`config.mk`:
```
export PLATFORM = asap7
export DESIGN_NAME = lsu_data_port
export DESIGN_NICKNAME = d
export VERILOG_FILES = /design/src/rtl/lsu_data_port.sv
export SDC_FILE = /design/constraint.sdc
export NUM_CORES = 1
export LEC_CHECK = 0
export CORE_MARGIN = 1.2
export CORE_UTILIZATION = 40
export CORNER = TC
export DETAILED_ROUTE_END_ITERATION = 12
export DONT_BUFFER_PORTS = 1
export PLACE_DENSITY = 0.67
export SYNTH_ARGS = -nofsm -noshare
export SYNTH_HDL_FRONTEND = slang
export SYNTH_SLANG_ARGS = --single-unit
```
`constraint.sdc`:
```
# times in ps, capacitances in fF
create_clock -name clk -period 315 [get_ports clk]
set_input_delay 15.75 -clock clk [delete_from_list [all_inputs] [get_ports clk]]
set_output_delay 15.75 -clock clk [all_outputs]
set_load 5 [all_outputs]
```
`src/rtl/lsu_data_port.sv`:
```
// Load/store data port: registers EX requests into M, drives the data bus from M,
// and registers aligned/extended load data into W for GRF writeback.
module lsu_data_port #(
  parameter int unsigned DM_BYTES = 16384,
  parameter logic [31:0] PC_RESET = 32'h0000_3000
) (
  input  logic        clk,
  input  logic        reset,
  input  logic        req_valid,
  output logic        req_ready,
  input  logic [2:0]  req_op,
  input  logic [31:0] req_addr,
  input  logic [31:0] req_wdata,
  input  logic [4:0]  req_rd,
  input  logic [31:0] req_pc,
  input  logic        stall,
  input  logic        flush,
  output logic [31:0] m_data_addr,
  input  logic [31:0] m_data_rdata,
  output logic [31:0] m_data_wdata,
  output logic [3:0]  m_data_byteen,
  output logic [31:0] m_inst_addr,
  output logic        w_grf_we,
  output logic [4:0]  w_grf_addr,
  output logic [31:0] w_grf_wdata,
  output logic [31:0] w_inst_addr,
  output logic        fault
);

  localparam logic [2:0] OP_LW  = 3'd0;
  localparam logic [2:0] OP_LH  = 3'd1;
  localparam logic [2:0] OP_LHU = 3'd2;
  localparam logic [2:0] OP_LB  = 3'd3;
  localparam logic [2:0] OP_LBU = 3'd4;
  localparam logic [2:0] OP_SW  = 3'd5;
  localparam logic [2:0] OP_SH  = 3'd6;
  localparam logic [2:0] OP_SB  = 3'd7;

  localparam logic [31:0] DM_LIMIT = 32'(DM_BYTES);

  // Handshake: a request is taken on a posedge where req_valid && req_ready;
  // req_ready is simply !stall, so the producer must hold its request while stalled.
  assign req_ready = !stall;

  logic        m_valid_q, m_valid_d;
  logic [2:0]  m_op_q;
  logic [31:0] m_addr_q;
  logic [31:0] m_wdata_q;
  logic [4:0]  m_rd_q;
  logic [31:0] m_pc_q;

  logic        w_we_q, w_we_d;
  logic [4:0]  w_addr_q;
  logic [31:0] w_wdata_q, w_wdata_d;
  logic [31:0] w_pc_q, w_pc_d;

  logic        m_is_load;
  logic        m_misaligned;
  logic        m_fault;
  logic [3:0]  byteen_raw;
  logic [31:0] wdata_rep;
  logic [7:0]  ld_byte;
  logic [15:0] ld_half;
  logic [31:0] ld_ext;

  assign m_valid_d = req_valid && !flush;

  always_ff @(posedge clk or negedge reset) begin
    if (!reset) begin
      m_valid_q <= 1'b0;
      m_op_q    <= OP_LW;
      m_addr_q  <= '0;
      m_wdata_q <= '0;
      m_rd_q    <= '0;
      m_pc_q    <= PC_RESET;
    end else if (!stall) begin
      m_valid_q <= m_valid_d;
      m_op_q    <= req_op;
      m_addr_q  <= req_addr;
      m_wdata_q <= req_wdata;
      m_rd_q    <= req_rd;
      m_pc_q    <= req_pc;
    end
  end

  assign m_is_load = (m_op_q <= OP_LBU);

  always_comb begin
    m_misaligned = 1'b0;
    case (m_op_q)
      OP_LW, OP_SW:         m_misaligned = (m_addr_q[1:0] != 2'b00);
      OP_LH, OP_LHU, OP_SH: m_misaligned = m_addr_q[0];
      default:              m_misaligned = 1'b0;
    endcase
  end

  assign m_fault = m_valid_q && (m_misaligned || (m_addr_q >= DM_LIMIT));
  assign fault   = m_fault;

  always_comb begin
    byteen_raw = 4'b0000;
    wdata_rep  = m_wdata_q;
    case (m_op_q)
      OP_SW: begin
        byteen_raw = 4'b1111;
        wdata_rep  = m_wdata_q;
      end
      OP_SH: begin
        byteen_raw = 4'b0011 << m_addr_q[1:0];
        wdata_rep  = {2{m_wdata_q[15:0]}};
      end
      OP_SB: begin
        byteen_raw = 4'b0001 << m_addr_q[1:0];
        wdata_rep  = {4{m_wdata_q[7:0]}};
      end
      default: begin
        byteen_raw = 4'b0000;
        wdata_rep  = m_wdata_q;
      end
    endcase
  end

  // Gating with stall keeps a held store from committing on every frozen edge.
  assign m_data_byteen = (m_valid_q && !stall && !m_fault) ? byteen_raw : 4'b0000;
  assign m_data_wdata  = wdata_rep;
  assign m_data_addr   = m_addr_q;
  assign m_inst_addr   = m_valid_q ? m_pc_q : PC_RESET;

  always_comb begin
    ld_byte = m_data_rdata[7:0];
    case (m_addr_q[1:0])
      2'd0:    ld_byte = m_data_rdata[7:0];
      2'd1:    ld_byte = m_data_rdata[15:8];
      2'd2:    ld_byte = m_data_rdata[23:16];
      default: ld_byte = m_data_rdata[31:24];
    endcase
    ld_half = m_addr_q[1] ? m_data_rdata[31:16] : m_data_rdata[15:0];
    ld_ext  = m_data_rdata;
    case (m_op_q)
      OP_LW:   ld_ext = m_data_rdata;
      OP_LH:   ld_ext = {{16{ld_half[15]}}, ld_half};
      OP_LHU:  ld_ext = {16'h0000, ld_half};
      OP_LB:   ld_ext = {{24{ld_byte[7]}}, ld_byte};
      OP_LBU:  ld_ext = {24'h000000, ld_byte};
      default: ld_ext = '0;
    endcase
  end

  // A flush drops the op sitting in M, so it must not reach writeback either.
  always_comb begin
    w_we_d    = m_valid_q && !flush && m_is_load && !m_fault && (m_rd_q != 5'd0);
    w_wdata_d = ld_ext;
    w_pc_d    = (m_valid_q && !flush) ? m_pc_q : PC_RESET;
  end

  always_ff @(posedge clk or negedge reset) begin
    if (!reset) begin
      w_we_q    <= 1'b0;
      w_addr_q  <= '0;
      w_wdata_q <= '0;
      w_pc_q    <= PC_RESET;
    end else if (!stall) begin
      w_we_q    <= w_we_d;
      w_addr_q  <= m_rd_q;
      w_wdata_q <= w_wdata_d;
      w_pc_q    <= w_pc_d;
    end
  end

  assign w_grf_we    = w_we_q;
  assign w_grf_addr  = w_addr_q;
  assign w_grf_wdata = w_wdata_q;
  assign w_inst_addr = w_pc_q;

endmodule

```
Word-level counts from Yosys, hierarchy flattened
Index checks and enable logic that the tools add are counted.
{"block": "totals", "reg_bits": 175, "input_bits": 141}
{"block": "classes", "n_lt_le_gt_ge": 2, "n_eq_ne": 9, "shifts": 2, "muxes": 9, "reduce_logical": 18}
{"cell": "$pmux W32 S5", "n": 1}
{"cell": "$mux W32", "n": 2}
{"cell": "$pmux W32 S2", "n": 1}
{"cell": "$ge A32 B15 Y1 const B", "n": 1}
{"cell": "$pmux W8 S3", "n": 1}
{"cell": "$mux W16", "n": 1}
{"cell": "$eq A3 B3 Y1 const B", "n": 4}
{"cell": "$pmux W4 S3", "n": 1}
{"cell": "$logic_and A1 B1 Y1", "n": 8}
{"cell": "$eq A3 B2 Y1 const B", "n": 2}
{"cell": "$reduce_bool A5 Y1", "n": 1}
{"cell": "$mux W4", "n": 1}
{"cell": "$shl A1 B2 Y4 const A", "n": 1}
{"cell": "$shl A2 B2 Y4 const A", "n": 1}
{"cell": "$eq A3 B1 Y1 const B", "n": 1}
{"cell": "$le A3 B3 Y1 const B", "n": 1}
{"cell": "$logic_not A1 Y1", "n": 3}
{"cell": "$logic_not A3 Y1", "n": 1}
{"cell": "$reduce_or A3 Y1", "n": 1}
{"cell": "$eq A2 B1 Y1 const B", "n": 1}
{"cell": "$eq A2 B2 Y1 const B", "n": 1}
{"cell": "$logic_not A2 Y1", "n": 1}
{"cell": "$pmux W1 S2", "n": 1}
{"cell": "$reduce_bool A2 Y1", "n": 1}
{"cell": "2 further kinds", "n": 2}

Depth between registers and ports, before layout
Gate-level depths: netlist of run 1.
{"block": "logic_depth", "ltp_word": 8, "depth_mapped": 7, "ltp_nobuf": 5}

Worst setup path after synthesis of run 1
Ideal clock, no wire load.
{"block": "synth_timing", "path_type": "reg-to-reg", "from": "register m_addr_q[1] (netlist: m_data_addr[1])", "to": "register w_wdata_q[16] (netlist: w_grf_wdata[16])", "t_arrival_ps": 257.8, "setup_slack_ps": 29.3, "path_stages_with_launch": 8, "n_path_buf": 2, "synth_period_minus_slack_ps": 285.7, "path_cell_list": "DFFASRHQNx1 > BUFx6f > INVx2 > AO211x2 > OA21x2 > AOI221x1 > BUFx6f > AOI22x1"}
{"block": "synth_via", "elab_chain_cells": 3}
{"item": "from (decl)", "line_no": "47", "source": "logic [31:0] m_addr_q;"}
{"item": "from (signal assigned)", "line_no": "79", "source": "m_addr_q <= req_addr;"}
{"item": "$eq A2 B2 Y1 (tied with other cells)", "line_no": "131", "source": "case (m_addr_q[1:0])"}
{"item": "$pmux W8 S3", "line_no": "131"}
{"item": "$pmux W32 S5 (*)", "line_no": "139", "source": "case (m_op_q)"}
{"item": "to (signal assigned)", "line_no": "165", "source": "w_wdata_q <= w_wdata_d;"}
{"item": "to (decl)", "line_no": "54", "source": "logic [31:0] w_wdata_q, w_wdata_d;"}
Every way passes the cells marked *; elsewhere a longest branch is shown, timed or not.
A chain may end at the register's enable or synchronous reset.

Worst setup path in the final report of run 1
{"block": "layout_timing", "from": "register m_op_q[1]", "to": "output m_data_byteen[1]"}
{"block": "layout_via", "elab_chain_cells": 8}
{"item": "from (decl)", "line_no": "46", "source": "logic [2:0] m_op_q;"}
{"item": "from (signal assigned)", "line_no": "78", "source": "m_op_q <= req_op;"}
{"item": "$eq A3 B2 Y1 (tied with other cells)", "line_no": "90", "source": "case (m_op_q)"}
{"item": "$reduce_or A3 Y1 / $reduce_or A2 Y1 (equally long branches)", "line_no": "90"}
{"item": "$pmux W1 S2", "line_no": "90"}
{"item": "$logic_or A1 B1 Y1", "line_no": "97", "source": "assign m_fault = m_valid_q && (m_misaligned || (m_addr_q >= DM_LIMIT));"}
{"item": "$logic_and A1 B1 Y1", "line_no": "97"}
{"item": "$logic_not A1 Y1", "line_no": "124", "source": "assign m_data_byteen = (m_valid_q && !stall && !m_fault) ? byteen_raw : 4'b0000;"}
{"item": "$logic_and A1 B1 Y1", "line_no": "124"}
{"item": "$mux W4 (*)", "line_no": "124"}
{"item": "to (decl)", "line_no": "21", "source": "output logic [3:0] m_data_byteen,"}
Marks and branches as above.

==> impl_metrics.env, run 1 <==
export IMPL_outcome="finished, violations left"
export IMPL_violations="negative hold slack, negative setup slack"
export IMPL_period_minus_slack_ps=358
export IMPL_wl_per_cell_um=2.21
export IMPL_ioPinCount=313
export IMPL_mostFrequentLayoutCells="BUFx2 (523), DFFASRHQNx1 (175), TIEHIx1 (175)"
export IMPL_insertedDiodeCount=0
export IMPL_powerDensity_mw_per_mm2=9290
export IMPL_top_usage_layer="M2"
export IMPL_reg2reg_depth=7
export IMPL_max_stage_delay_ps=68
export IMPL_wl_m2_um=1210
export IMPL_clk_pin_slew_worst_paths_ps=18
export IMPL_m4WireLength_um=545
export IMPL_syn_instance_count=880
export IMPL_peakVddDrop_mv=3.49
export IMPL_die_h_um=20.3
export IMPL_setup_slack_ps=-42.6
export IMPL_timing_critical_path_required_ps=299
export IMPL_slowest_stage="DFFASRHQNx1"
export IMPL_placed_cells=1137
export IMPL_layout_commonest_cell="BUFx2"
export IMPL_worst_ep_arrival_time_ps=342
export IMPL_routabilityCongestion=0.564
export IMPL_grt_use_m3_pct=18.2
export IMPL_vias=11137
export IMPL_syn_area_sq_um=129
export IMPL_holdPathEnd="m_data_addr[23]$_DFFE_PN0N_"
export IMPL_slew_viol_final=0
export IMPL_routed_wl_um=3770
export IMPL_worstMarginPinSlew_ps=195
export IMPL_die_x_um=20.3
export IMPL_drv_cap=0
export IMPL_grt_use_m2_pct=21.1
export IMPL_synth_ff_type="DFFASRHQNx1"
export IMPL_drt_pass1_iter_count=4
export IMPL_yosysTopAreaCell="DFFASRHQNx1"
export IMPL_fin_area_sq_um=185
export IMPL_initial_core_util_pct=41.0
export IMPL_p_leak_nw=127
export IMPL_grt_max_degree=123
export IMPL_slew_headroom_pct=39.0
export IMPL_reg2reg_slack_ps=3
export IMPL_first_iter_violations=264
export IMPL_rr_startpoint="m_op_q[1]$_DFFE_PN0N_"
export IMPL_cts_sinks=175
export IMPL_drc=0
export IMPL_yosysTopAreaCellShare_pct=51.6
export IMPL_die_area_sq_um=413
export IMPL_cp_start_kind="register"
export IMPL_cts_root_buf="BUFx4"
export IMPL_post_route_period_util_pct=114
export IMPL_grt_pass1_wl_um=5050
export IMPL_nets=1709
export IMPL_critPathTopFamily="simple AND/OR/NAND/NOR gates"
export IMPL_hold_viol_final=59
export IMPL_async_reset_ff_share_pct=100
export IMPL_timing_critical_path_buf_inv=2
export IMPL_grt_usage_pct=9.81
export IMPL_instances_no_fill=1711
export IMPL_post_drt_via_cell_ratio=6.51
export IMPL_clock_path_buffers=2
export IMPL_hold_path_depth=3
export IMPL_r2r_end="w_grf_wdata[12]$_DFFE_PN0N_"
export IMPL_grt_pass1_vias=8966
export IMPL_min_from="req_addr[23]"
export IMPL_cp_max_fo=10
export IMPL_core_area_sq_um=314
export IMPL_path_class="register to output port"
export IMPL_netlist_top_cells_area="DFFASRHQNx1 (52%), NAND2x1 (7.3%), AO21x1 (5.5%)"
export IMPL_hp_class="primary input to register"
export IMPL_holdWs_ps=-33.2
export IMPL_crit_chain="BUFx3, AO21x1, OR3x1, INVx1, AND4x2, OA21x2"
export IMPL_drive_above_1_share_pct=47.9
export IMPL_cts_htree_levels=4
export IMPL_area_growth_pct=43.6
export IMPL_use_m4_pct=5.17
export IMPL_fp_row_count=65
export IMPL_port_buffers=0
export IMPL_clock_fmax_mhz=2800
export IMPL_crit_path_end_kind="output port"
export IMPL_numCtsBuffers=17
export IMPL_synth_seq_cells=175
export IMPL_skew_ps=7.00
export IMPL_overflow=0
export IMPL_rsz0062_at_grt="yes"
export IMPL_clk_latency_ps=88
export IMPL_wl_m3_um=1800
export IMPL_ys_seq_area_share_pct=51.6
export IMPL_synth_cell_types=29
export IMPL_detail_route_antenna_nets=0
export IMPL_avgSynthCellArea_sq_um=0.146
export IMPL_ys_warnings_count=1
export IMPL_placed_cell_area_sq_um=137
export IMPL_cts_tree="built"
export IMPL_setup_viol=29
export IMPL_place_detailed_hpwl_um=2340
[kinds of logic (layout without fill, tap and decap cells)]
logic type	Yosys count	after routing	synth area share (%)
compound gates	261	261	23.4
flops	175	175	51.6
other cells	1	175	0.0340
buf+inv	206	733	8.69
xor+xnor	2	2	0.249
simple gates	235	235	16.1
[stage by stage]
| step | util, % | setup slack (ps) | TNS (ps) | total power, mW |
|---|---|---|---|---|
| floorplan | - | 29.3 | 0 | 0.965 |
| global route | 58.9 | -54.4 | -1057 | 1.77 |
| finish | 58.9 | -42.6 | -672 | 1.72 |
| detailed placement | 43.7 | 32.7 | 0 | 0.989 |
| global placement | 43.7 | 37.3 | 0 | 0.985 |
| CTS | 51.9 | -42.6 | -523 | 1.63 |
[state kept, by name, summed over array words and instances, names as in the netlist]
| register | flops |
|---|---|
| m_data_addr | 32 |
| m_op_q | 3 |
| m_pc_q | 32 |
| m_rd_q | 5 |
| m_valid_q | 1 |
| m_wdata_q | 32 |
| w_grf_addr | 5 |
| w_grf_wdata | 32 |
| w_grf_we | 1 |
| w_inst_addr | 32 |
[tightest hold or removal path, cell delays in order]
cell	delay, ps
BUFx2	15
AO21x1	19
BUFx2	18
[worst max path at each step]
stage                                        to                       start  slack, ps  depth (start not counted)
global route                   m_data_byteen[0]       m_op_q[1]$_DFFE_PN0N_        -54                          6
CTS                            m_data_byteen[1]       m_op_q[2]$_DFFE_PN0N_        -43                          6
finish                         m_data_byteen[1]       m_op_q[1]$_DFFE_PN0N_        -43                          6
detailed placement             m_data_byteen[1]  m_data_addr[1]$_DFFE_PN0N_         33                          6
global placement     w_grf_wdata[4]$_DFFE_PN0N_       m_op_q[0]$_DFFE_PN0N_         37                          5
floorplan           w_grf_wdata[16]$_DFFE_PN0N_  m_data_addr[1]$_DFFE_PN0N_         29                          7
[synth_stat cells, drive strengths merged, types with 2 or more instances]
| cell | count |
|---|---|
| AOI22 | 21 |
| OA22 | 15 |
| OR2 | 2 |
| AO21 | 81 |
| OAI21 | 49 |
| OA21 | 28 |
| AND3 | 7 |
| AO32 | 10 |
| OR3 | 4 |
| AND4 | 4 |
| OA211 | 17 |
| INV | 138 |
| AO22 | 4 |
| BUF | 68 |
| AND5 | 3 |
| NOR2 | 36 |
| OAI22 | 29 |
| NAND2 | 108 |
| AND2 | 71 |
| AO221 | 4 |
| DFFASRHQN | 175 |
| XOR2 | 2 |
[layout make-up]
class | count | area (sq um)
fill | 1499 | 129
sequential | 175 | 66.3
multi-input combinational | 498 | 52.1
timing repair buffer | 563 | 43.2
tie | 175 | 7.65
inverter | 138 | 6.11
clock buffer | 20 | 3.82
tap | 130 | 3.79
clock inverter | 12 | 1.65
[layer usage]
| metal | up-vias | share of wire, % |
|---|---|---|
| M1 | 4052 | - |
| M2 | 5964 | 32 |
| M3 | 924 | 48 |
| M4 | 197 | 14 |
| M5 | 0 | 5.9 |
| M6 | 0 | 0 |
| M7 | - | 0 |
[where the power goes]
group | switching [mW] | internal, mW | leakage (nW) | total [mW]
logic | 0.316 | 0.233 | 90.7 | 0.549
registers | 0.0489 | 0.568 | 29.6 | 0.617
clock network | 0.278 | 0.272 | 7.17 | 0.550
[repair_timing]
item / in CTS / in global routing
endpoints found under the setup margin: 29 / 31
setup buffers: 10 / 5
cloned: 3 / 0
pin swaps: 7 / 5
hold endpoints to repair: 325 / 141
hold buffers: 238 / 287
No activity file was read; power rests on OpenSTA's default activity.
==> run 2: changes to the inputs <==
Settings changed: HOLD_SLACK_MARGIN set to 5.0.
==> run 2 against run 1 <==
Effect of this change: the flow still finishes with violations (negative hold slack, negative setup slack); critical path depth stayed put; die area stayed put; clock power is essentially flat; final area shrank 0.12%; non-clock buffer count fell by 3; fmax shrank 0.24%; sequential power about the same; largest power group unchanged; final cell count down 0.18%; count of clock-buffer cells in the layout unchanged.
==> impl_metrics.env, run 2 (synthesis results as in run 1) <==
export IMPL_outcome="finished, violations left"
export IMPL_violations="negative hold slack, negative setup slack"
export IMPL_reg2reg_depth=7
export IMPL_crit_start="m_op_q[1]$_DFFE_PN0N_"
export IMPL_cts_htree_levels=4
export IMPL_die_area_sq_um=413
export IMPL_drv_cap=0
export IMPL_first_iter_violations=285
export IMPL_timing_critical_path_required_ps=299
export IMPL_hold_viol_final=63
export IMPL_drive_above_1_share_pct=47.8
export IMPL_post_route_period_util_pct=114
export IMPL_die_h_um=20.3
export IMPL_detail_route_antenna_nets=0
export IMPL_layout_commonest_cell="BUFx2"
export IMPL_grt_pass1_vias=8946
export IMPL_insertedDiodeCount=0
export IMPL_setup_slack_ps=-43.5
export IMPL_p_total_mw=1.72
export IMPL_hp_class="primary input to register"
export IMPL_path_class="register to output port"
export IMPL_wl_m3_um=1810
export IMPL_skew_ps=6.24
export IMPL_p_leak_nw=128
export IMPL_worst_ep_arrival_time_ps=343
export IMPL_slew_viol_final=0
export IMPL_placed_cells=1137
export IMPL_cp_max_fo=10
export IMPL_numCtsBuffers=17
export IMPL_port_buffers=0
export IMPL_nets=1706
export IMPL_rr_startpoint="m_op_q[1]$_DFFE_PN0N_"
export IMPL_peakVddDrop_mv=3.41
export IMPL_powerDensity_mw_per_mm2=9310
export IMPL_cts_tree="built"
export IMPL_grt_pass1_wl_um=5050
export IMPL_m4WireLength_um=540
export IMPL_clk_pin_slew_worst_paths_ps=18
export IMPL_setup_viol=29
export IMPL_core_area_sq_um=314
export IMPL_vias=11221
export IMPL_drt_pass1_iter_count=5
export IMPL_fp_row_count=65
export IMPL_place_detailed_hpwl_um=2340
export IMPL_holdWs_ps=-33.3
export IMPL_clk_latency_ps=88
export IMPL_rsz0062_at_grt="yes"
export IMPL_initial_core_util_pct=41.0
export IMPL_clock_path_buffers=2
export IMPL_slew_headroom_pct=33.0
export IMPL_worstMarginPinSlew_ps=214
export IMPL_grt_max_degree=124
export IMPL_wl_m2_um=1220
export IMPL_period_minus_slack_ps=359
export IMPL_post_drt_via_cell_ratio=6.57
export IMPL_grt_usage_pct=9.81
export IMPL_crit_path_end_kind="output port"
export IMPL_routabilityCongestion=0.564
export IMPL_overflow=0
export IMPL_preCtsSetupSlack_ps=32.7
export IMPL_clock_fmax_mhz=2790
export IMPL_mostFrequentLayoutCells="BUFx2 (520), DFFASRHQNx1 (175), TIEHIx1 (175)"
export IMPL_area_growth_pct=43.4
export IMPL_ioPinCount=313
export IMPL_drc=0
export IMPL_die_x_um=20.3
export IMPL_cts_sinks=175
export IMPL_wl_per_cell_um=2.22
export IMPL_highest_layer="M5"
export IMPL_min_from="req_addr[23]"
export IMPL_instances_no_fill=1708
export IMPL_hold_path_depth=3
export IMPL_cts_root_buf="BUFx4"
export IMPL_tns_ps=-669
export IMPL_cp_start_kind="register"
export IMPL_routed_wl_um=3790
==> run 2: path summary, 6_finish.rpt <==
check | end | slack, ps
setup / recovery | m_data_byteen[1] | -44
hold / removal | m_data_addr[23]$_DFFE_PN0N_ | -33
setup reg to reg | w_grf_wdata[12]$_DFFE_PN0N_ | 3
hold reg to reg | w_grf_wdata[21]$_DFFE_PN0N_ | 56
max in group asynchronous | m_data_addr[17]$_DFFE_PN0N_ | 171
min in group asynchronous | m_pc_q[12]$_DFFE_PN1N_ | 23
==> run 2: per-stage QoR <==
step / util [%] / instance area, sq um
floorplan: - / 136
global placement: 43.7 / 137
detailed placement: 43.7 / 137
CTS: 51.8 / 163
global route: 58.8 / 184
finish: 58.8 / 184
==> run 2: repair_timing <==
item                                    4_1_cts  5_1_grt
endpoints found under the hold margin       325      146
hold buffers                                237      285
cloned                                        3        0
pin swaps                                     7        5
setup buffers                                10        5
endpoints found under the setup margin       29       31
==> run 2: area by class of cell <==
class                   instances  area, sq um
clock buffers                  20         3.82
clock inverters                12         1.65
fillers                      1502          129
inverters                     138         6.11
multi-input cells             498         52.1
flip-flops and latches        175         66.3
well taps                     130         3.79
tie cells                     175         7.65
repair buffers                560         43.0
==> run 2: routing by layer <==
layer	vias to the layer above	track usage (%)
M1	4046	-
M2	6006	21.2
M3	970	18.3
M4	199	5.07
M5	0	4.15
M6	0	0
M7	-	0
==> run 2: worst max-delay path, stage by stage (launching register included) <==
cell and delay, ps:
DFFASRHQNx1 69, BUFx3 36, AO21x1 31, OR3x1 30, INVx1 9, AND4x2 44
OA21x2 36
==> run 2: report_power, final <==
group          internal, mW  switching [mW]
clock                 0.272           0.279
combinational         0.232           0.316
sequential            0.568          0.0490
==> run 3: changes to the inputs <==
Settings changed: CTS_BUF_LIST set to BUFx2_ASAP7_75t_R BUFx4_ASAP7_75t_R BUFx8_ASAP7_75t_R.
==> run 3 against run 2 <==
Effect of this change: the run still ends with negative hold slack, negative setup slack unresolved; combinational power about the same; fmax increased by 2.6%; clock skew increased by 0.15 ps.
==> impl_metrics.env, run 3 (synthesis results as in run 1) <==
export IMPL_switching_power_mw=0.635
export IMPL_worstMarginPinSlew_ps=212
export IMPL_first_iter_violations=207
export IMPL_crit_path_end_kind="output port"
export IMPL_clk_latency_ps=83
export IMPL_reg2reg_depth=8
export IMPL_place_detailed_hpwl_um=2340
export IMPL_port_buffers=0
export IMPL_ioPinCount=313
export IMPL_overflow=0
export IMPL_wl_per_cell_um=2.23
export IMPL_setup_viol=21
export IMPL_timing_critical_path_required_ps=299
export IMPL_die_area_sq_um=413
export IMPL_worst_ep_arrival_time_ps=334
export IMPL_p_int_mw=1.01
export IMPL_cts_sinks=175
export IMPL_setup_slack_ps=-34.4
export IMPL_layout_commonest_cell="BUFx2"
export IMPL_initial_core_util_pct=41.0
export IMPL_vias=11309
export IMPL_pwr_share_comb_pct=33.3
export IMPL_fp_row_count=65
export IMPL_violations="negative hold slack, negative setup slack"
export IMPL_hold_viol_final=58
export IMPL_rsz0062_at_grt="yes"
export IMPL_area_growth_pct=42.9
export IMPL_peakVddDrop_mv=3.56
export IMPL_insertedDiodeCount=0
export IMPL_clk_pin_slew_worst_paths_ps=20
export IMPL_post_drt_via_cell_ratio=6.61
export IMPL_p_sw_share_pct=38.5
export IMPL_slew_viol_final=0
export IMPL_clock_fmax_mhz=2860
export IMPL_pwr_share_clk_pct=29.4
export IMPL_hold_path_depth=3
export IMPL_grt_max_degree=123
export IMPL_path_class="register to output port"
export IMPL_tns_ps=-399
export IMPL_skew_ps=6.39
export IMPL_numCtsBuffers=17
export IMPL_period_minus_slack_ps=349
export IMPL_cp_start_kind="register"
export IMPL_nets=1710
export IMPL_mostFrequentLayoutCells="BUFx2 (524), DFFASRHQNx1 (175), TIEHIx1 (175)"
export IMPL_detail_route_antenna_nets=0
export IMPL_holdWs_ps=-29.0
export IMPL_slew_headroom_pct=33.9
export IMPL_drt_pass1_iter_count=4
export IMPL_core_area_sq_um=314
export IMPL_die_x_um=20.3
export IMPL_die_h_um=20.3
export IMPL_seqPwrFrac_pct=37.4
export IMPL_clock_path_buffers=2
export IMPL_powerDensity_mw_per_mm2=8970
export IMPL_drive_above_1_share_pct=47.7
export IMPL_routed_wl_um=3810
export IMPL_cp_max_fo=10
export IMPL_p_leak_nw=126
export IMPL_cts_root_buf="BUFx4"
export IMPL_drc=0
export IMPL_grt_pass1_vias=8950
export IMPL_outcome="finished, violations left"
export IMPL_grt_pass1_wl_um=5060
export IMPL_drv_cap=0
export IMPL_hp_class="primary input to register"
export IMPL_post_route_period_util_pct=111
export IMPL_cts_htree_levels=4
export IMPL_grt_usage_pct=9.82
export IMPL_routabilityCongestion=0.564
export IMPL_cts_tree="built"
-- run 3: cell count changes in the layout (fill, tap and decap cells not counted), moves of 2 or more --
cell / delta
BUFx10: -17
NAND2x1: +2
BUFx3: +3
BUFx6f: -3
BUFx8: +16
BUFx2: +4
NAND2x2: -2
-- run 3: power by group through the flow --
| stage | registers [mW] | logic, mW | clock network [mW] |
|---|---|---|---|
| after floorplan | 0.621 | 0.344 | 0 |
| after CTS | 0.615 | 0.463 | 0.489 |
| final | 0.616 | 0.548 | 0.484 |
| after global placement | 0.628 | 0.358 | 0 |
| after detailed placement | 0.628 | 0.360 | 0 |
| after global routing | 0.620 | 0.571 | 0.510 |
-- run 3: area by class of cell --
type / count / area, sq um
clock inverters: 13 / 1.71
multi-input cells: 498 / 52.0
clock buffers: 19 / 3.15
repair buffers: 564 / 43.1
flip-flops and latches: 175 / 66.3
inverters: 138 / 6.09
fillers: 1501 / 130
tie cells: 175 / 7.65
well taps: 130 / 3.79
-- run 3: per-layer routing --
layer,up-vias,wire length (um),global-route usage [%]
M4,209,558,5.16
M7,-,0,0
M6,0,0,0
M5,0,218,4.09
M3,979,1830,18.2
M2,6067,1200,21.2
M1,4054,-,-
-- run 3: worst max-delay path, stage by stage (launching register included) --
cell and delay, ps:
DFFASRHQNx1 68, BUFx3 35, AO21x1 30, OR3x1 30
INVx1 9, AND4x2 44, OA21x2 36
-- run 3: per-stage QoR --
stage                     worst slack, ps  total power, mW  std cells  utilization [%]  area [sq um]
after global routing                -47.8             1.70       1712             58.6           184
final                               -34.4             1.65       1712             58.6           184
after detailed placement             32.7            0.989       1137             43.7           137
after floorplan                      29.3            0.965       1054                -           136
after global placement               37.3            0.985       1137             43.7           137
after CTS                           -38.1             1.57       1421             51.7           162
-- run 3: worst paths after layout --
kind                       slack (ps)                          end                        start
max reg2reg                         7   w_grf_wdata[9]$_DFFE_PN0N_        m_op_q[2]$_DFFE_PN0N_
min reg2reg                        56  w_grf_wdata[25]$_DFFE_PN0N_  w_grf_wdata[25]$_DFFE_PN0N_
min                               -29  m_data_addr[23]$_DFFE_PN0N_                 req_addr[23]
max                               -34             m_data_byteen[1]        m_op_q[1]$_DFFE_PN0N_
min in group asynchronous          29  w_inst_addr[13]$_DFFE_PN1N_                        reset
max in group asynchronous         167       m_pc_q[16]$_DFFE_PN0N_                        reset
-- run 3: what timing repair did --
item	CTS	global route
endpoints found under the hold margin	325	142
cloned	3	0
endpoints found under the setup margin	29	31
setup buffers	10	7
hold buffers	239	287
pin swaps	8	3
